`src/rtl/look_ahead_adder_pkg.sv`:
```
// Shared constants and the 4-input lookahead carry equation for the adder tree.
// Latency: none (combinational helper only).
// Backpressure: none.
package look_ahead_adder_pkg;

    localparam int DEFAULT_WIDTH = 64;
    localparam int GROUP_W       = 4;
    localparam int BLOCK_W       = 16;

    // Flattened sum-of-products carries c1..c4 from four (generate, propagate)
    // pairs and a carry-in; no term depends on a previously computed carry.
    function automatic logic [4:1] cla_carries(
        input logic [3:0] g,
        input logic [3:0] p,
        input logic       cin
    );
        logic [4:1] c;
        c[1] = g[0]
             | (p[0] & cin);
        c[2] = g[1]
             | (p[1] & g[0])
             | (p[1] & p[0] & cin);
        c[3] = g[2]
             | (p[2] & g[1])
             | (p[2] & p[1] & g[0])
             | (p[2] & p[1] & p[0] & cin);
        c[4] = g[3]
             | (p[3] & g[2])
             | (p[3] & p[2] & g[1])
             | (p[3] & p[2] & p[1] & g[0])
             | (p[3] & p[2] & p[1] & p[0] & cin);
        return c;
    endfunction

endpackage

```
`src/rtl/look_ahead_adder_cla4.sv`:
```
// 4-bit carry-lookahead cell: internal carries plus group generate/propagate.
// Latency: combinational.
// Backpressure: none.
module cla4
    import look_ahead_adder_pkg::*;
(
    input  logic [3:0] g,
    input  logic [3:0] p,
    input  logic       cin,
    output logic [3:1] c,
    output logic       G,
    output logic       P
);

    logic [4:1] w_c;
    logic       w_unused_c4;

    assign w_c = cla_carries(g, p, cin);
    assign c   = w_c[3:1];

    // The carry out of this cell is formed one level up from G/P, so the
    // local c4 term is not needed here.
    assign w_unused_c4 = w_c[4];

    // Group generate/propagate depend only on g/p, never on cin, which keeps
    // the tree free of any path from a carry back into a G/P signal.
    assign G = g[3]
             | (p[3] & g[2])
             | (p[3] & p[2] & g[1])
             | (p[3] & p[2] & p[1] & g[0]);
    assign P = &p;

endmodule

```
`src/rtl/look_ahead_adder.sv`:
```
// Registered WIDTH-bit unsigned adder built on a 3-level carry-lookahead tree
// (bit -> 4-bit group -> 16-bit block -> top); WIDTH = 16, 32, 48 or 64.
// Latency: 1 cycle, throughput 1/cycle, no handshake (no backpressure).
// Macro LOOK_AHEAD_ADDER_COUT_EN adds the registered carry-out port COUT.
module look_ahead_adder
    import look_ahead_adder_pkg::*;
#(
    parameter int WIDTH = DEFAULT_WIDTH
) (
    input  logic             clk,
    input  logic             rst,
    input  logic [WIDTH-1:0] A,
    input  logic [WIDTH-1:0] B,
    output logic [WIDTH-1:0] SUM
`ifdef LOOK_AHEAD_ADDER_COUT_EN
    ,
    output logic             COUT
`endif
);

    localparam int NG  = WIDTH / GROUP_W;    // number of 4-bit groups
    localparam int NB  = WIDTH / BLOCK_W;    // number of 16-bit blocks (1..4)
    localparam int GPB = BLOCK_W / GROUP_W;  // groups per block

    // Bit level
    logic [WIDTH-1:0] w_g;
    logic [WIDTH-1:0] w_p;
    logic [WIDTH-1:0] w_c;      // carry into each bit
    logic [WIDTH-1:0] w_sum;

    // Group level
    logic [NG-1:0]    w_grp_g;
    logic [NG-1:0]    w_grp_p;
    logic [NG-1:0]    w_grp_c;  // carry into each group

    // Block level
    logic [NB-1:0]    w_blk_g;
    logic [NB-1:0]    w_blk_p;
    logic [NB-1:0]    w_blk_c;  // carry into each block

    // Top level
    logic [3:0]       w_top_gi;
    logic [3:0]       w_top_pi;
    logic [3:1]       w_top_c;
    logic             w_top_g;
    logic             w_top_p;
    logic             w_unused;

    logic [WIDTH-1:0] r_sum;

    assign w_g = A & B;
    assign w_p = A ^ B;

    // Level 1: one cell per 4-bit group yields bit carries and group G/P.
    for (genvar gi = 0; gi < NG; gi++) begin : g_grp
        cla4 u_cla4 (
            .g   (w_g[gi*GROUP_W +: GROUP_W]),
            .p   (w_p[gi*GROUP_W +: GROUP_W]),
            .cin (w_grp_c[gi]),
            .c   (w_c[gi*GROUP_W+1 +: GROUP_W-1]),
            .G   (w_grp_g[gi]),
            .P   (w_grp_p[gi])
        );
        assign w_c[gi*GROUP_W] = w_grp_c[gi];
    end

    // Level 2: one cell per 16-bit block combines its four group G/P values.
    for (genvar bi = 0; bi < NB; bi++) begin : g_blk
        cla4 u_cla4 (
            .g   (w_grp_g[bi*GPB +: GPB]),
            .p   (w_grp_p[bi*GPB +: GPB]),
            .cin (w_blk_c[bi]),
            .c   (w_grp_c[bi*GPB+1 +: GPB-1]),
            .G   (w_blk_g[bi]),
            .P   (w_blk_p[bi])
        );
        assign w_grp_c[bi*GPB] = w_blk_c[bi];
    end

    // Pad unused top-level slots with g=0/p=1 so they pass the real carry
    // straight through; top G is then the carry out of the MSB for any WIDTH.
    always_comb begin
        w_top_gi         = '0;
        w_top_pi         = '1;
        w_top_gi[NB-1:0] = w_blk_g;
        w_top_pi[NB-1:0] = w_blk_p;
    end

    // Level 3: combine block G/P with the fixed zero carry-in.
    cla4 u_top (
        .g   (w_top_gi),
        .p   (w_top_pi),
        .cin (1'b0),
        .c   (w_top_c),
        .G   (w_top_g),
        .P   (w_top_p)
    );

    assign w_blk_c[0] = 1'b0;
    for (genvar k = 1; k < NB; k++) begin : g_blk_cin
        assign w_blk_c[k] = w_top_c[k];
    end

    // Top P, padded-slot carries and (without COUT) top G have no consumer.
    assign w_unused = ^{w_top_c, w_top_p, w_top_g};

    assign w_sum = w_p ^ w_c;

    // Capture the sum one cycle after its operands; reset clears it at once.
    always_ff @(posedge clk or posedge rst) begin
        if (rst) begin
            r_sum <= '0;
        end else begin
            r_sum <= w_sum;
        end
    end

    assign SUM = r_sum;

`ifdef LOOK_AHEAD_ADDER_COUT_EN
    logic r_cout;

    // Carry out of the MSB, aligned with the SUM register.
    always_ff @(posedge clk or posedge rst) begin
        if (rst) begin
            r_cout <= 1'b0;
        end else begin
            r_cout <= w_top_g;
        end
    end

    assign COUT = r_cout;
`endif

endmodule

```
`config.mk`:
```
export PLATFORM = asap7
export DESIGN_NAME = look_ahead_adder
export DESIGN_NICKNAME = d
export VERILOG_FILES = /design/src/rtl/look_ahead_adder_pkg.sv /design/src/rtl/look_ahead_adder_cla4.sv /design/src/rtl/look_ahead_adder.sv
export SDC_FILE = /design/constraint.sdc
export NUM_CORES = 1
export LEC_CHECK = 0
export ABC_AREA = 0
export BUFFER_PORTS_ARGS = -buffer_cell BUFx3_ASAP7_75t_R
export CORE_MARGIN = 1
export CORE_UTILIZATION = 47
export CORNER = BC
export CTS_BUF_LIST = BUFx4_ASAP7_75t_R BUFx8_ASAP7_75t_R BUFx16f_ASAP7_75t_R
export CTS_CLUSTER_DIAMETER = 25
export DETAILED_ROUTE_END_ITERATION = 12
export PLACE_DENSITY = 0.79
export SETUP_SLACK_MARGIN = 15.0
export SLEW_MARGIN = 20
export SYNTH_ARGS = -nofsm -noshare
export SYNTH_HDL_FRONTEND = slang
export SYNTH_SLANG_ARGS = --single-unit
```
`constraint.sdc`:
```
# times in ps, capacitances in fF
create_clock -name clk -period 290 [get_ports clk]
set_input_delay 29 -clock clk [delete_from_list [all_inputs] [get_ports clk]]
set_output_delay 29 -clock clk [all_outputs]
set_load 2 [all_outputs]
```
Word level (Yosys, flattened, before mapping)
Cells that the tools add are included.
- input port bits: 130
- flip-flop bits (word level): 64
- output and inout bits: 64
- logic and storage cells: 455
- bitwise operators: 438
- reduce and logical (&&, ||, !) cells: 16
- operators with widths (operator ; count):
    $and A1 B1 Y1 ; 264
    $or A1 B1 Y1 ; 171
    $xor A64 B64 Y64 ; 2
    $and A63 B63 Y63 ; 1
    $reduce_and A4 Y1 ; 14
    $reduce_and A16 Y1 ; 2

Logic depth before layout (Yosys ltp)
Gate-level depths: netlist (run 1).
- depth after elaboration: 17
- mapped depth: 14

By module
Synthesis (run 1) repeated with hierarchy kept, for this count alone.
- cells, all modules: 490
- area, all modules: 72.142 um2
- by module, submodules not included (module ; cells each ; area an instance (um2) ; seq. area each (um2) ; times used):
    look_ahead_adder ; 322 ; 54.077 ; 24.261 ; 1
    cla4 ; 8 ; 0.860 ; 0.000 ; 21

Worst setup path before layout (run 1)
Ideal clock, no wire load.
- path type: input to register
- from: input port A[0]
- to: register r_sum[61], in the netlist SUM[61]
- required time: 275.3 ps
- data arrival time: 288.1 ps
- slack: -12.8 ps
- stages on the path: 13
- buffers on the path: 0
- path through: AND2x2 -> FAx1 -> INVx1 -> MAJx2 -> OA21x2 -> OA211x2 -> OA21x2 -> OA21x2 -> AO221x2 -> AO22x2 -> AOI21x1 -> FAx1 -> XOR2x2
- word-level cells in the longest chain between the ends: 12
- RTL lines (element ; RTL line ; RTL):
    from (decl) ; look_ahead_adder.sv:12 ; input logic [WIDTH-1:0] A,
    $and A63 B63 Y63 ; look_ahead_adder.sv:51 ; assign w_g = A & B;
    $and A1 B1 Y1 ; - ;
    $or A1 B1 Y1 ; - ;
    $and A1 B1 Y1 ; look_ahead_adder_cla4.sv:30 ; | (p[3] & p[2] & p[1] & g[0]);
    $or A1 B1 Y1 ; look_ahead_adder_cla4.sv:30 ;
    $and A1 B1 Y1 ; look_ahead_adder_pkg.sv:25 ; | (p[2] & p[1] & g[0])
    $or A1 B1 Y1 ; look_ahead_adder_pkg.sv:25 ;
    $and A1 B1 Y1 ; look_ahead_adder_pkg.sv:26 ; | (p[2] & p[1] & p[0] & cin);
    $or A1 B1 Y1 ; look_ahead_adder_pkg.sv:26 ;
    $and A1 B1 Y1 ; look_ahead_adder_pkg.sv:19 ; | (p[0] & cin);
    $or A1 B1 Y1 ; look_ahead_adder_pkg.sv:19 ;
    $xor A64 B64 Y64 ; look_ahead_adder.sv:107 ; assign w_sum = w_p ^ w_c;
    named net w_sum[61] ; look_ahead_adder.sv:29 ; logic [WIDTH-1:0] w_sum;
    to (signal assigned) ; look_ahead_adder.sv:114 ; r_sum <= w_sum;
    to (decl) ; look_ahead_adder.sv:49 ; logic [WIDTH-1:0] r_sum;
The timed path passes the listed nets, and every way through them passes these cells.

Final worst setup path (run 1)
- from: input port A[0]
- to: register r_sum[51], in the netlist SUM[51]
- word-level cells in the longest chain between the ends: 10
- RTL lines (element ; RTL line):
    $and A63 B63 Y63 ; look_ahead_adder.sv:51
    $and A1 B1 Y1 ; -
    $or A1 B1 Y1 ; -
    $and A1 B1 Y1 ; look_ahead_adder_cla4.sv:30
    $or A1 B1 Y1 ; look_ahead_adder_cla4.sv:30
    $and A1 B1 Y1 ; look_ahead_adder_pkg.sv:25
    $or A1 B1 Y1 ; look_ahead_adder_pkg.sv:25
    $and A1 B1 Y1 ; look_ahead_adder_pkg.sv:26
    $or A1 B1 Y1 ; look_ahead_adder_pkg.sv:26
    $xor A64 B64 Y64 ; look_ahead_adder.sv:107
    named net w_sum[51] ; look_ahead_adder.sv:29
The timed path passes the listed nets, and every way through them passes these cells.

==> results of run 1 <==
[kinds of logic (layout without fill, tap and decap cells)]
family                     Yosys count  count (layout)  synth area share [%]
AOI/OAI and AO/OA                   64              64                 9.829
DFF                                 64              64                 33.86
buffers and inverters              113             354                 7.000
and+or+nand+nor                     85              85                 10.60
other                                1              64               0.06105
adders and majority gates           70              70                 14.55
xor gates and xnor gates           107             107                 24.09
[cell usage after synthesis, types with 5 or more instances]
cell type    number
XOR2x2           79
XNOR2x2          21
AO21x1           24
AND4x1            6
OA211x2          10
AND3x1           15
DFFASRHQNx1      64
AND2x2           32
INVx1           111
OR2x2            15
OR3x1             9
OA21x2            8
AO221x1           7
FAx1             17
MAJx2            53
XOR2x1            5
[stage by stage]
stage	std cells	cell area [um2]
6_report	898	98.65
2_1_floorplan	567	74.55
3_3_place_gp	879	96.68
3_5_place_dp	879	96.68
4_1_cts	896	98.50
5_1_grt	898	98.65
[cell type report]
type                       count  area [um2]  area share, %
tie                           64       2.799          2.838
tap                           90       2.624          2.660
inverter                     111       4.870          4.936
multi-input combinational    326       42.41          42.99
clock buffer                  15       1.677          1.700
sequential                    64       24.26          24.59
timing repair buffer         228       20.00          20.28
[power groups by stage]
stage / sequential [mW] / combinational (mW) / clock (mW)
2_1_floorplan: 0.417 / 0.373 / 0
3_3_place_gp: 0.418 / 0.603 / 0
3_5_place_dp: 0.419 / 0.610 / 0
4_1_cts: 0.412 / 0.612 / 0.250
5_1_grt: 0.414 / 0.635 / 0.260
6_report: 0.411 / 0.609 / 0.246
[worst paths after layout]
check | start | to | slack, ps | cells after the start
worst max-delay path | A[0] | SUM[51] | 19 | 14
worst min-delay path | A[60] | SUM[60] | 2 | 3
max in group asynchronous | rst | SUM[1] | 210 | 3
min in group asynchronous | rst | SUM[43] | 9 | 2
[repair_timing]
item | 4_1_cts | 5_1_grt
setup endpoints to repair | 0 | 2
hold buffers | 2 | 2
hold endpoints to repair | 2 | 2
setup buffers | 0 | 0
[per-layer routing]
layer,global-route usage (%),share of wire [%],up-vias
M1,-,-,2089
M2,16.01,32,2837
M3,18.64,50,312
M4,3.635,9.9,118
M5,4.939,8.3,0
M6,0,0,0
M7,0,0,-
==> results.txt, run 1 <==
status -> finished, final reports clean
vias per cell -> 5.964
critical path buffer and inverter count -> 3
sequential share of power -> 32.5%
full die area -> 205.8 um2
num rows -> 45
Synth Warn # -> 1
Max Root-Sink Buffers -> 2
final worst setup slack -> 18.72 ps
M2 Wirelength -> 458 um
# resized after CTS -> 0
family with the most delay on the worst path -> compound AO/OA/AOI/OAI gates
Starting Density -> 47.89%
total number of vias -> 5,356
clk sinks -> 64
Post-Place Worst Slack -> -26.69 ps
most common cell after layout, fill and taps aside -> BUFx3
global-route wire length before repair -> 2384 um
cell count after synthesis -> 504
# setup viols final -> 0
P_leak -> 62.82 nW
Tightest Pin Transition -> 125.3 ps
CP max-delay cell -> AO221x2
Syn Area/Cell -> 0.1422 um2
# port buffers -> 193
largest net degree at the start of global routing -> 38
# diodes -> 0
period utilization -> 93.55%
Largest register FFs -> 64
Final Hold Vio Count -> 0
CP arrival -> 302 ps
Worst Path Class, Setup -> input pin to flop
total grt overflow -> 0
nature of the critical path startpoint -> input pin
DIE WIDTH -> 14.35 um
fillers -> 761
drt wl/cell -> 1.605 um
final slew viol count -> 0
routability cong. -> 0.5705
CP max stage delay -> 27 ps
register area share after synthesis -> 33.86%
Die Y-Extent -> 14.35 um
routed wire length -> 1441 um
minimum hold slack -> 2.227 ps
H-tree levels -> 3
combinational group share of total power -> 48.1%
Root Buffer -> BUFx4
critical path required time -> 321 ps
total power -> 1.267 mW
most common cell type on the critical path -> OA21x2
I/O pin count -> 194
crit-path cells -> BUFx3, AND2x4, FAx1, INVx1, MAJx2, OA21x2, OA211x2, OA21x2, OA21x2, AO221x2, BUFx6f, AO21x1, MAJx2, XOR2x2
Max Cap Violations -> 0
nets -> 951
Sw Ratio -> 30.29%
share of cells above drive strength 1 -> 57.92%
min-delay worst type -> input pin to flop
VDD IR-drop max -> 3069 uV
via count of the first global-routing pass -> 5,613
most frequent cells in the layout -> 222 x BUFx3, 110 x INVx1, 79 x XOR2x2
GRT Util Overall -> 8.834%
CTS buffer count -> 9
top cells by area, synth -> DFFASRHQNx1 34%, XOR2x2 18%, MAJx2 9.7%
FF+latch count, synth -> 64
max_slew headroom -> 60.84%
NetSw -> 383.7 uW
P per Cell Area -> 12,840 mW/mm2
area leader, netlist -> DFFASRHQNx1
Routed M4 length -> 143 um
ys flop type -> DFFASRHQNx1
DPL Wire Length -> 1284 um
peak fanout along the critical path -> 6
Core ar. -> 149.6 um2
Tmin final -> 271.3 ps
Remaining DRCs -> 0
Worst-path clk slew -> 14 ps
Max Clock Freq -> 3686 MHz
drt first pass iters -> 3
Synth Cell Area -> 71.65 um2
post-route ant nets -> 0
Async SR Flop Fraction -> 100.0%
internal power -> 882.8 uW
crit end category -> flop
initial DRC count -> 83
M3 wire length -> 720 um
setup TNS -> 0 ps
Yosys top cell area share -> 33.86%
unrepaired setup endpoints after global routing -> false
fin util -> 65.95%
clock share of power -> 19.5%
CTS tree -> built
Area Overhead vs Synth -> 37.69%
unique cell type count in the Yosys netlist -> 30
(Power assumes the default switching activity.)
==> run 2, diff against run 1 <==
--- a/config.mk
+++ b/config.mk
@@ -8,14 +8,14 @@
 export ABC_AREA = 0
 export BUFFER_PORTS_ARGS = -buffer_cell BUFx3_ASAP7_75t_R
 export CORE_MARGIN = 1
-export CORE_UTILIZATION = 47
+export CORE_UTILIZATION = 23
 export CORNER = BC
 export CTS_BUF_LIST = BUFx4_ASAP7_75t_R BUFx8_ASAP7_75t_R BUFx16f_ASAP7_75t_R
 export CTS_CLUSTER_DIAMETER = 25
 export DETAILED_ROUTE_END_ITERATION = 12
-export PLACE_DENSITY = 0.79
 export SETUP_SLACK_MARGIN = 15.0
 export SLEW_MARGIN = 20
 export SYNTH_ARGS = -nofsm -noshare
 export SYNTH_HDL_FRONTEND = slang
 export SYNTH_SLANG_ARGS = --single-unit
+export TNS_END_PERCENT = 1
==> results.txt, run 2 (synthesis results as in run 1) <==
total grt overflow -> 0
H-tree levels -> 3
share of cells above drive strength 1 -> 58.60%
Sw Ratio -> 30.70%
CP arrival -> 300 ps
Max Root-Sink Buffers -> 2
# diodes -> 0
Worst-path clk slew -> 15 ps
most common cell type on the critical path -> OA21x2
CTS tree -> built
Max Cap Violations -> 0
via count of the first global-routing pass -> 5,438
Core ar. -> 309.0 um2
routed wire length -> 1616 um
peak fanout along the critical path -> 4
clock share of power -> 19.6%
Max Clock Freq -> 3778 MHz
critical path required time -> 325 ps
VDD IR-drop max -> 1817 uV
Largest register FFs -> 64
crit-path cells -> BUFx3, AND2x4, FAx1, INVx1, MAJx2, OA21x2, OA211x2, OA21x2, OA21x2, AO221x2, AO22x2, AOI21x1, FAx1, BUFx2
CP max-delay cell -> FAx1
Routed M4 length -> 163 um
period utilization -> 91.27%
GRT Util Overall -> 5.251%
minimum hold slack -> 2.103 ps
final worst setup slack -> 25.33 ps
largest net degree at the start of global routing -> 65
Area Overhead vs Synth -> 41.17%
P_leak -> 63.65 nW
fillers -> 1,514
M2 Wirelength -> 554 um
Final Hold Vio Count -> 0
clk sinks -> 64
# setup viols final -> 0
# resized after CTS -> 0
status -> finished, final reports clean
Remaining DRCs -> 0
routability cong. -> 0.5462
num rows -> 65
DPL Wire Length -> 1405 um
Root Buffer -> BUFx4
full die area -> 386.1 um2
crit end category -> flop
final slew viol count -> 0
most common cell after layout, fill and taps aside -> BUFx3
Tightest Pin Transition -> 213.1 ps
setup TNS -> 0 ps
M3 wire length -> 780 um
CP max stage delay -> 29 ps
Post-Place Worst Slack -> -32.65 ps
Worst Path Class, Setup -> input pin to flop
CTS buffer count -> 9
total number of vias -> 5,263
sequential share of power -> 32.0%
total power -> 1.288 mW
combinational group share of total power -> 48.4%
drt first pass iters -> 3
internal power -> 892.5 uW
unrepaired setup endpoints after global routing -> false
Die Y-Extent -> 19.65 um
post-route ant nets -> 0
# port buffers -> 193
vias per cell -> 5.505
global-route wire length before repair -> 2542 um
DIE WIDTH -> 19.65 um
NetSw -> 395.4 uW
nature of the critical path startpoint -> input pin
drt wl/cell -> 1.690 um
P per Cell Area -> 12,730 mW/mm2
min-delay worst type -> input pin to flop
nets -> 970
Starting Density -> 23.19%
initial DRC count -> 97
most frequent cells in the layout -> 227 x BUFx3, 110 x INVx1, 79 x XOR2x2
Tmin final -> 264.7 ps
max_slew headroom -> 33.42%
I/O pin count -> 194
run 2: area by class of cell:
cell class / instances / area [um2] / area share, %
inverter: 111 / 4.870 / 4.815
timing repair buffer: 247 / 21.39 / 21.15
tie: 64 / 2.799 / 2.768
multi-input combinational: 326 / 42.38 / 41.91
tap: 130 / 3.791 / 3.748
clock buffer: 14 / 1.648 / 1.629
sequential: 64 / 24.26 / 23.99
run 2: metrics by stage:
step / cells / instance area [um2] / util [%]
floorplan: 567 / 74.46 / -
global placement: 922 / 98.02 / 31.73
detailed placement: 922 / 98.02 / 31.73
CTS: 952 / 100.8 / 32.64
global route: 956 / 101.1 / 32.74
finish: 956 / 101.1 / 32.74
run 2: power by group through the flow:
| stage | logic, mW | clock network (mW) | registers (mW) |
|---|---|---|---|
| 3_3_place_gp | 0.618 | 0 | 0.420 |
| 6_report | 0.623 | 0.253 | 0.412 |
| 2_1_floorplan | 0.372 | 0 | 0.417 |
| 3_5_place_dp | 0.619 | 0 | 0.421 |
| 5_1_grt | 0.653 | 0.272 | 0.416 |
| 4_1_cts | 0.630 | 0.260 | 0.413 |
run 2: what timing repair did:
item,4_1_cts,5_1_grt
setup buffers,0,1
hold buffers,16,3
setup endpoints to repair,0,4
endpoints found under the hold margin,9,2
run 2: worst max-delay path, delay by kind of cell:
family | cells | cell delay, ps
AOI/OAI and AO/OA | 7 | 148
adders and majority gates | 3 | 69
buffers and inverters | 3 | 37
and+or+nand+nor | 1 | 14
run 2: per-layer routing:
metal | share of wire, % | GRT usage [%] | vias to the layer above
M1 | - | - | 2124
M2 | 34 | 9.573 | 2785
M3 | 48 | 10.81 | 236
M4 | 10 | 2.841 | 118
M5 | 7.3 | 2.491 | 0
M6 | 0 | 0 | 0
M7 | 0 | 0 | -
run 2: path summary, 6_finish.rpt:
check	end	from	depth (start not counted)	slack, ps
worst min-delay path	SUM[24]	A[24]	3	2
max in group asynchronous	SUM[22]	rst	2	223
min in group asynchronous	SUM[0]	rst	2	28
worst max-delay path	SUM[60]	A[0]	14	25
==> run 3, diff against run 2 <==
--- a/config.mk
+++ b/config.mk
@@ -13,6 +13,7 @@
 export CTS_BUF_LIST = BUFx4_ASAP7_75t_R BUFx8_ASAP7_75t_R BUFx16f_ASAP7_75t_R
 export CTS_CLUSTER_DIAMETER = 25
 export DETAILED_ROUTE_END_ITERATION = 12
+export PLACE_DENSITY_LB_ADDON = 0.05
 export SETUP_SLACK_MARGIN = 15.0
 export SLEW_MARGIN = 20
 export SYNTH_ARGS = -nofsm -noshare
==> results.txt, run 3 (synthesis results as in run 1) <==
full die area -> 386.1 um2
share of cells above drive strength 1 -> 58.94%
CP arrival -> 298 ps
initial DRC count -> 131
most frequent cells in the layout -> 234 x BUFx3, 110 x INVx1, 79 x XOR2x2
I/O pin count -> 194
most common cell after layout, fill and taps aside -> BUFx3
Worst-path clk slew -> 15 ps
P_leak -> 64.17 nW
status -> finished, final reports clean
Remaining DRCs -> 0
crit end category -> flop
M4 usage -> 3.196%
DPL Wire Length -> 1509 um
via count of the first global-routing pass -> 5,586
nature of the critical path startpoint -> input pin
peak fanout along the critical path -> 4
Largest register FFs -> 64
H-tree levels -> 3
drt wl/cell -> 1.801 um
CTS tree -> built
Tightest Pin Transition -> 119.4 ps
Final Hold Vio Count -> 0
P per Cell Area -> 12,670 mW/mm2
Max Cap Violations -> 0
clock share of power -> 19.6%
routed wire length -> 1734 um
Core ar. -> 309.0 um2
vias per cell -> 5.570
nets -> 976
Worst Path Class, Setup -> input pin to flop
minimum hold slack -> 3.888 ps
# setup viols final -> 0
drt first pass iters -> 4
final slew viol count -> 0
DIE WIDTH -> 19.65 um
routability cong. -> 0.5312
Placed Instances -> 930
GRT Util Overall -> 5.616%
Area Overhead vs Synth -> 42.06%
Layout Cells excl Fill -> 963
min-delay worst type -> input pin to flop
clk sinks -> 64
combinational group share of total power -> 48.5%
total grt overflow -> 0
fillers -> 1,552
Die Y-Extent -> 19.65 um
global-route wire length before repair -> 2710 um
num rows -> 65
largest net degree at the start of global routing -> 35
critical path required time -> 323 ps
# diodes -> 0
GRT Max-Usage Layer -> M2
max_slew headroom -> 62.70%
# port buffers -> 193
total number of vias -> 5,364
Storage cell area -> 24.26 um2
Root Buffer -> BUFx4
period utilization -> 91.45%
M2 Use GR -> 11.19%
post-route ant nets -> 0
Starting Density -> 23.19%
Final Instance Area -> 101.8 um2
internal power -> 893.7 uW
Max Root-Sink Buffers -> 2
sequential share of power -> 31.9%
GRT M3 Usage -> 10.35%
multi-input logic area -> 42.38 um2
VDD IR-drop max -> 1984 uV
unrepaired setup endpoints after global routing -> false
fin util -> 32.94%
Sw Ratio -> 30.69%
Max Clock Freq -> 3771 MHz
NetSw -> 395.8 uW
placed cell area -> 98.78 um2
CTS buffer count -> 9
Tmin final -> 265.2 ps
total power -> 1.290 mW
[run 3: cell types whose count changed in the layout (fill, tap and decap cells not counted), sizes merged]
cell	change
BUF	+7
[run 3: cell type report]
type	count	area share, %
Sequential cell	64	23.84
Clock buffer	15	1.647
Timing Repair Buffer	253	21.62
Multi-Input combinational cell	326	41.64
Inverter	111	4.784
Tie cell	64	2.750
Tap cell	130	3.724
[run 3: critical path, stage by stage]
cell	delay [ps]
BUFx3	11
AND2x4	14
FAx1	18
INVx1	9
MAJx2	21
OA21x2	19
OA211x2	24
OA21x2	19
OA21x2	20
AO221x2	28
AO22x2	25
AOI21x1	13
FAx1	29
BUFx2	17
[run 3: path summary, 6_finish.rpt]
kind                       depth (start not counted)  endpoint  slack [ps]   from
min                                                3   SUM[48]           4  A[48]
max                                               14   SUM[60]          25   A[0]
min in group asynchronous                          3   SUM[61]          12    rst
max in group asynchronous                          4   SUM[53]         199    rst
[run 3: repair_timing]
item,4_1_cts,5_1_grt
setup buffers,0,1
resized for setup,0,0
hold buffers,15,2
hold endpoints to repair,10,2
setup endpoints to repair,0,2
[run 3: power groups by stage]
stage	registers (mW)	logic (mW)	clock network [mW]
detailed placement	0.420	0.624	0
CTS	0.412	0.634	0.263
global route	0.415	0.657	0.272
floorplan	0.417	0.372	0
finish	0.412	0.625	0.253
global placement	0.419	0.624	0
[run 3: routing by layer]
layer | share of wire, % | up-vias | wire length [um]
M7 | 0 | - | 0
M6 | 0 | 0 | 0
M5 | 8.0 | 0 | 139
M4 | 11 | 126 | 188
M3 | 44 | 278 | 757
M2 | 37 | 2823 | 648
M1 | - | 2137 | -
[run 3: stage by stage]
| stage | TNS (ps) | worst slack, ps |
|---|---|---|
| floorplan | -22.34 | -10.77 |
| global placement | -419.2 | -28.72 |
| detailed placement | -453.1 | -30.59 |
| CTS | 0 | 17.16 |
| global route | 0 | 18.01 |
| finish | 0 | 24.80 |
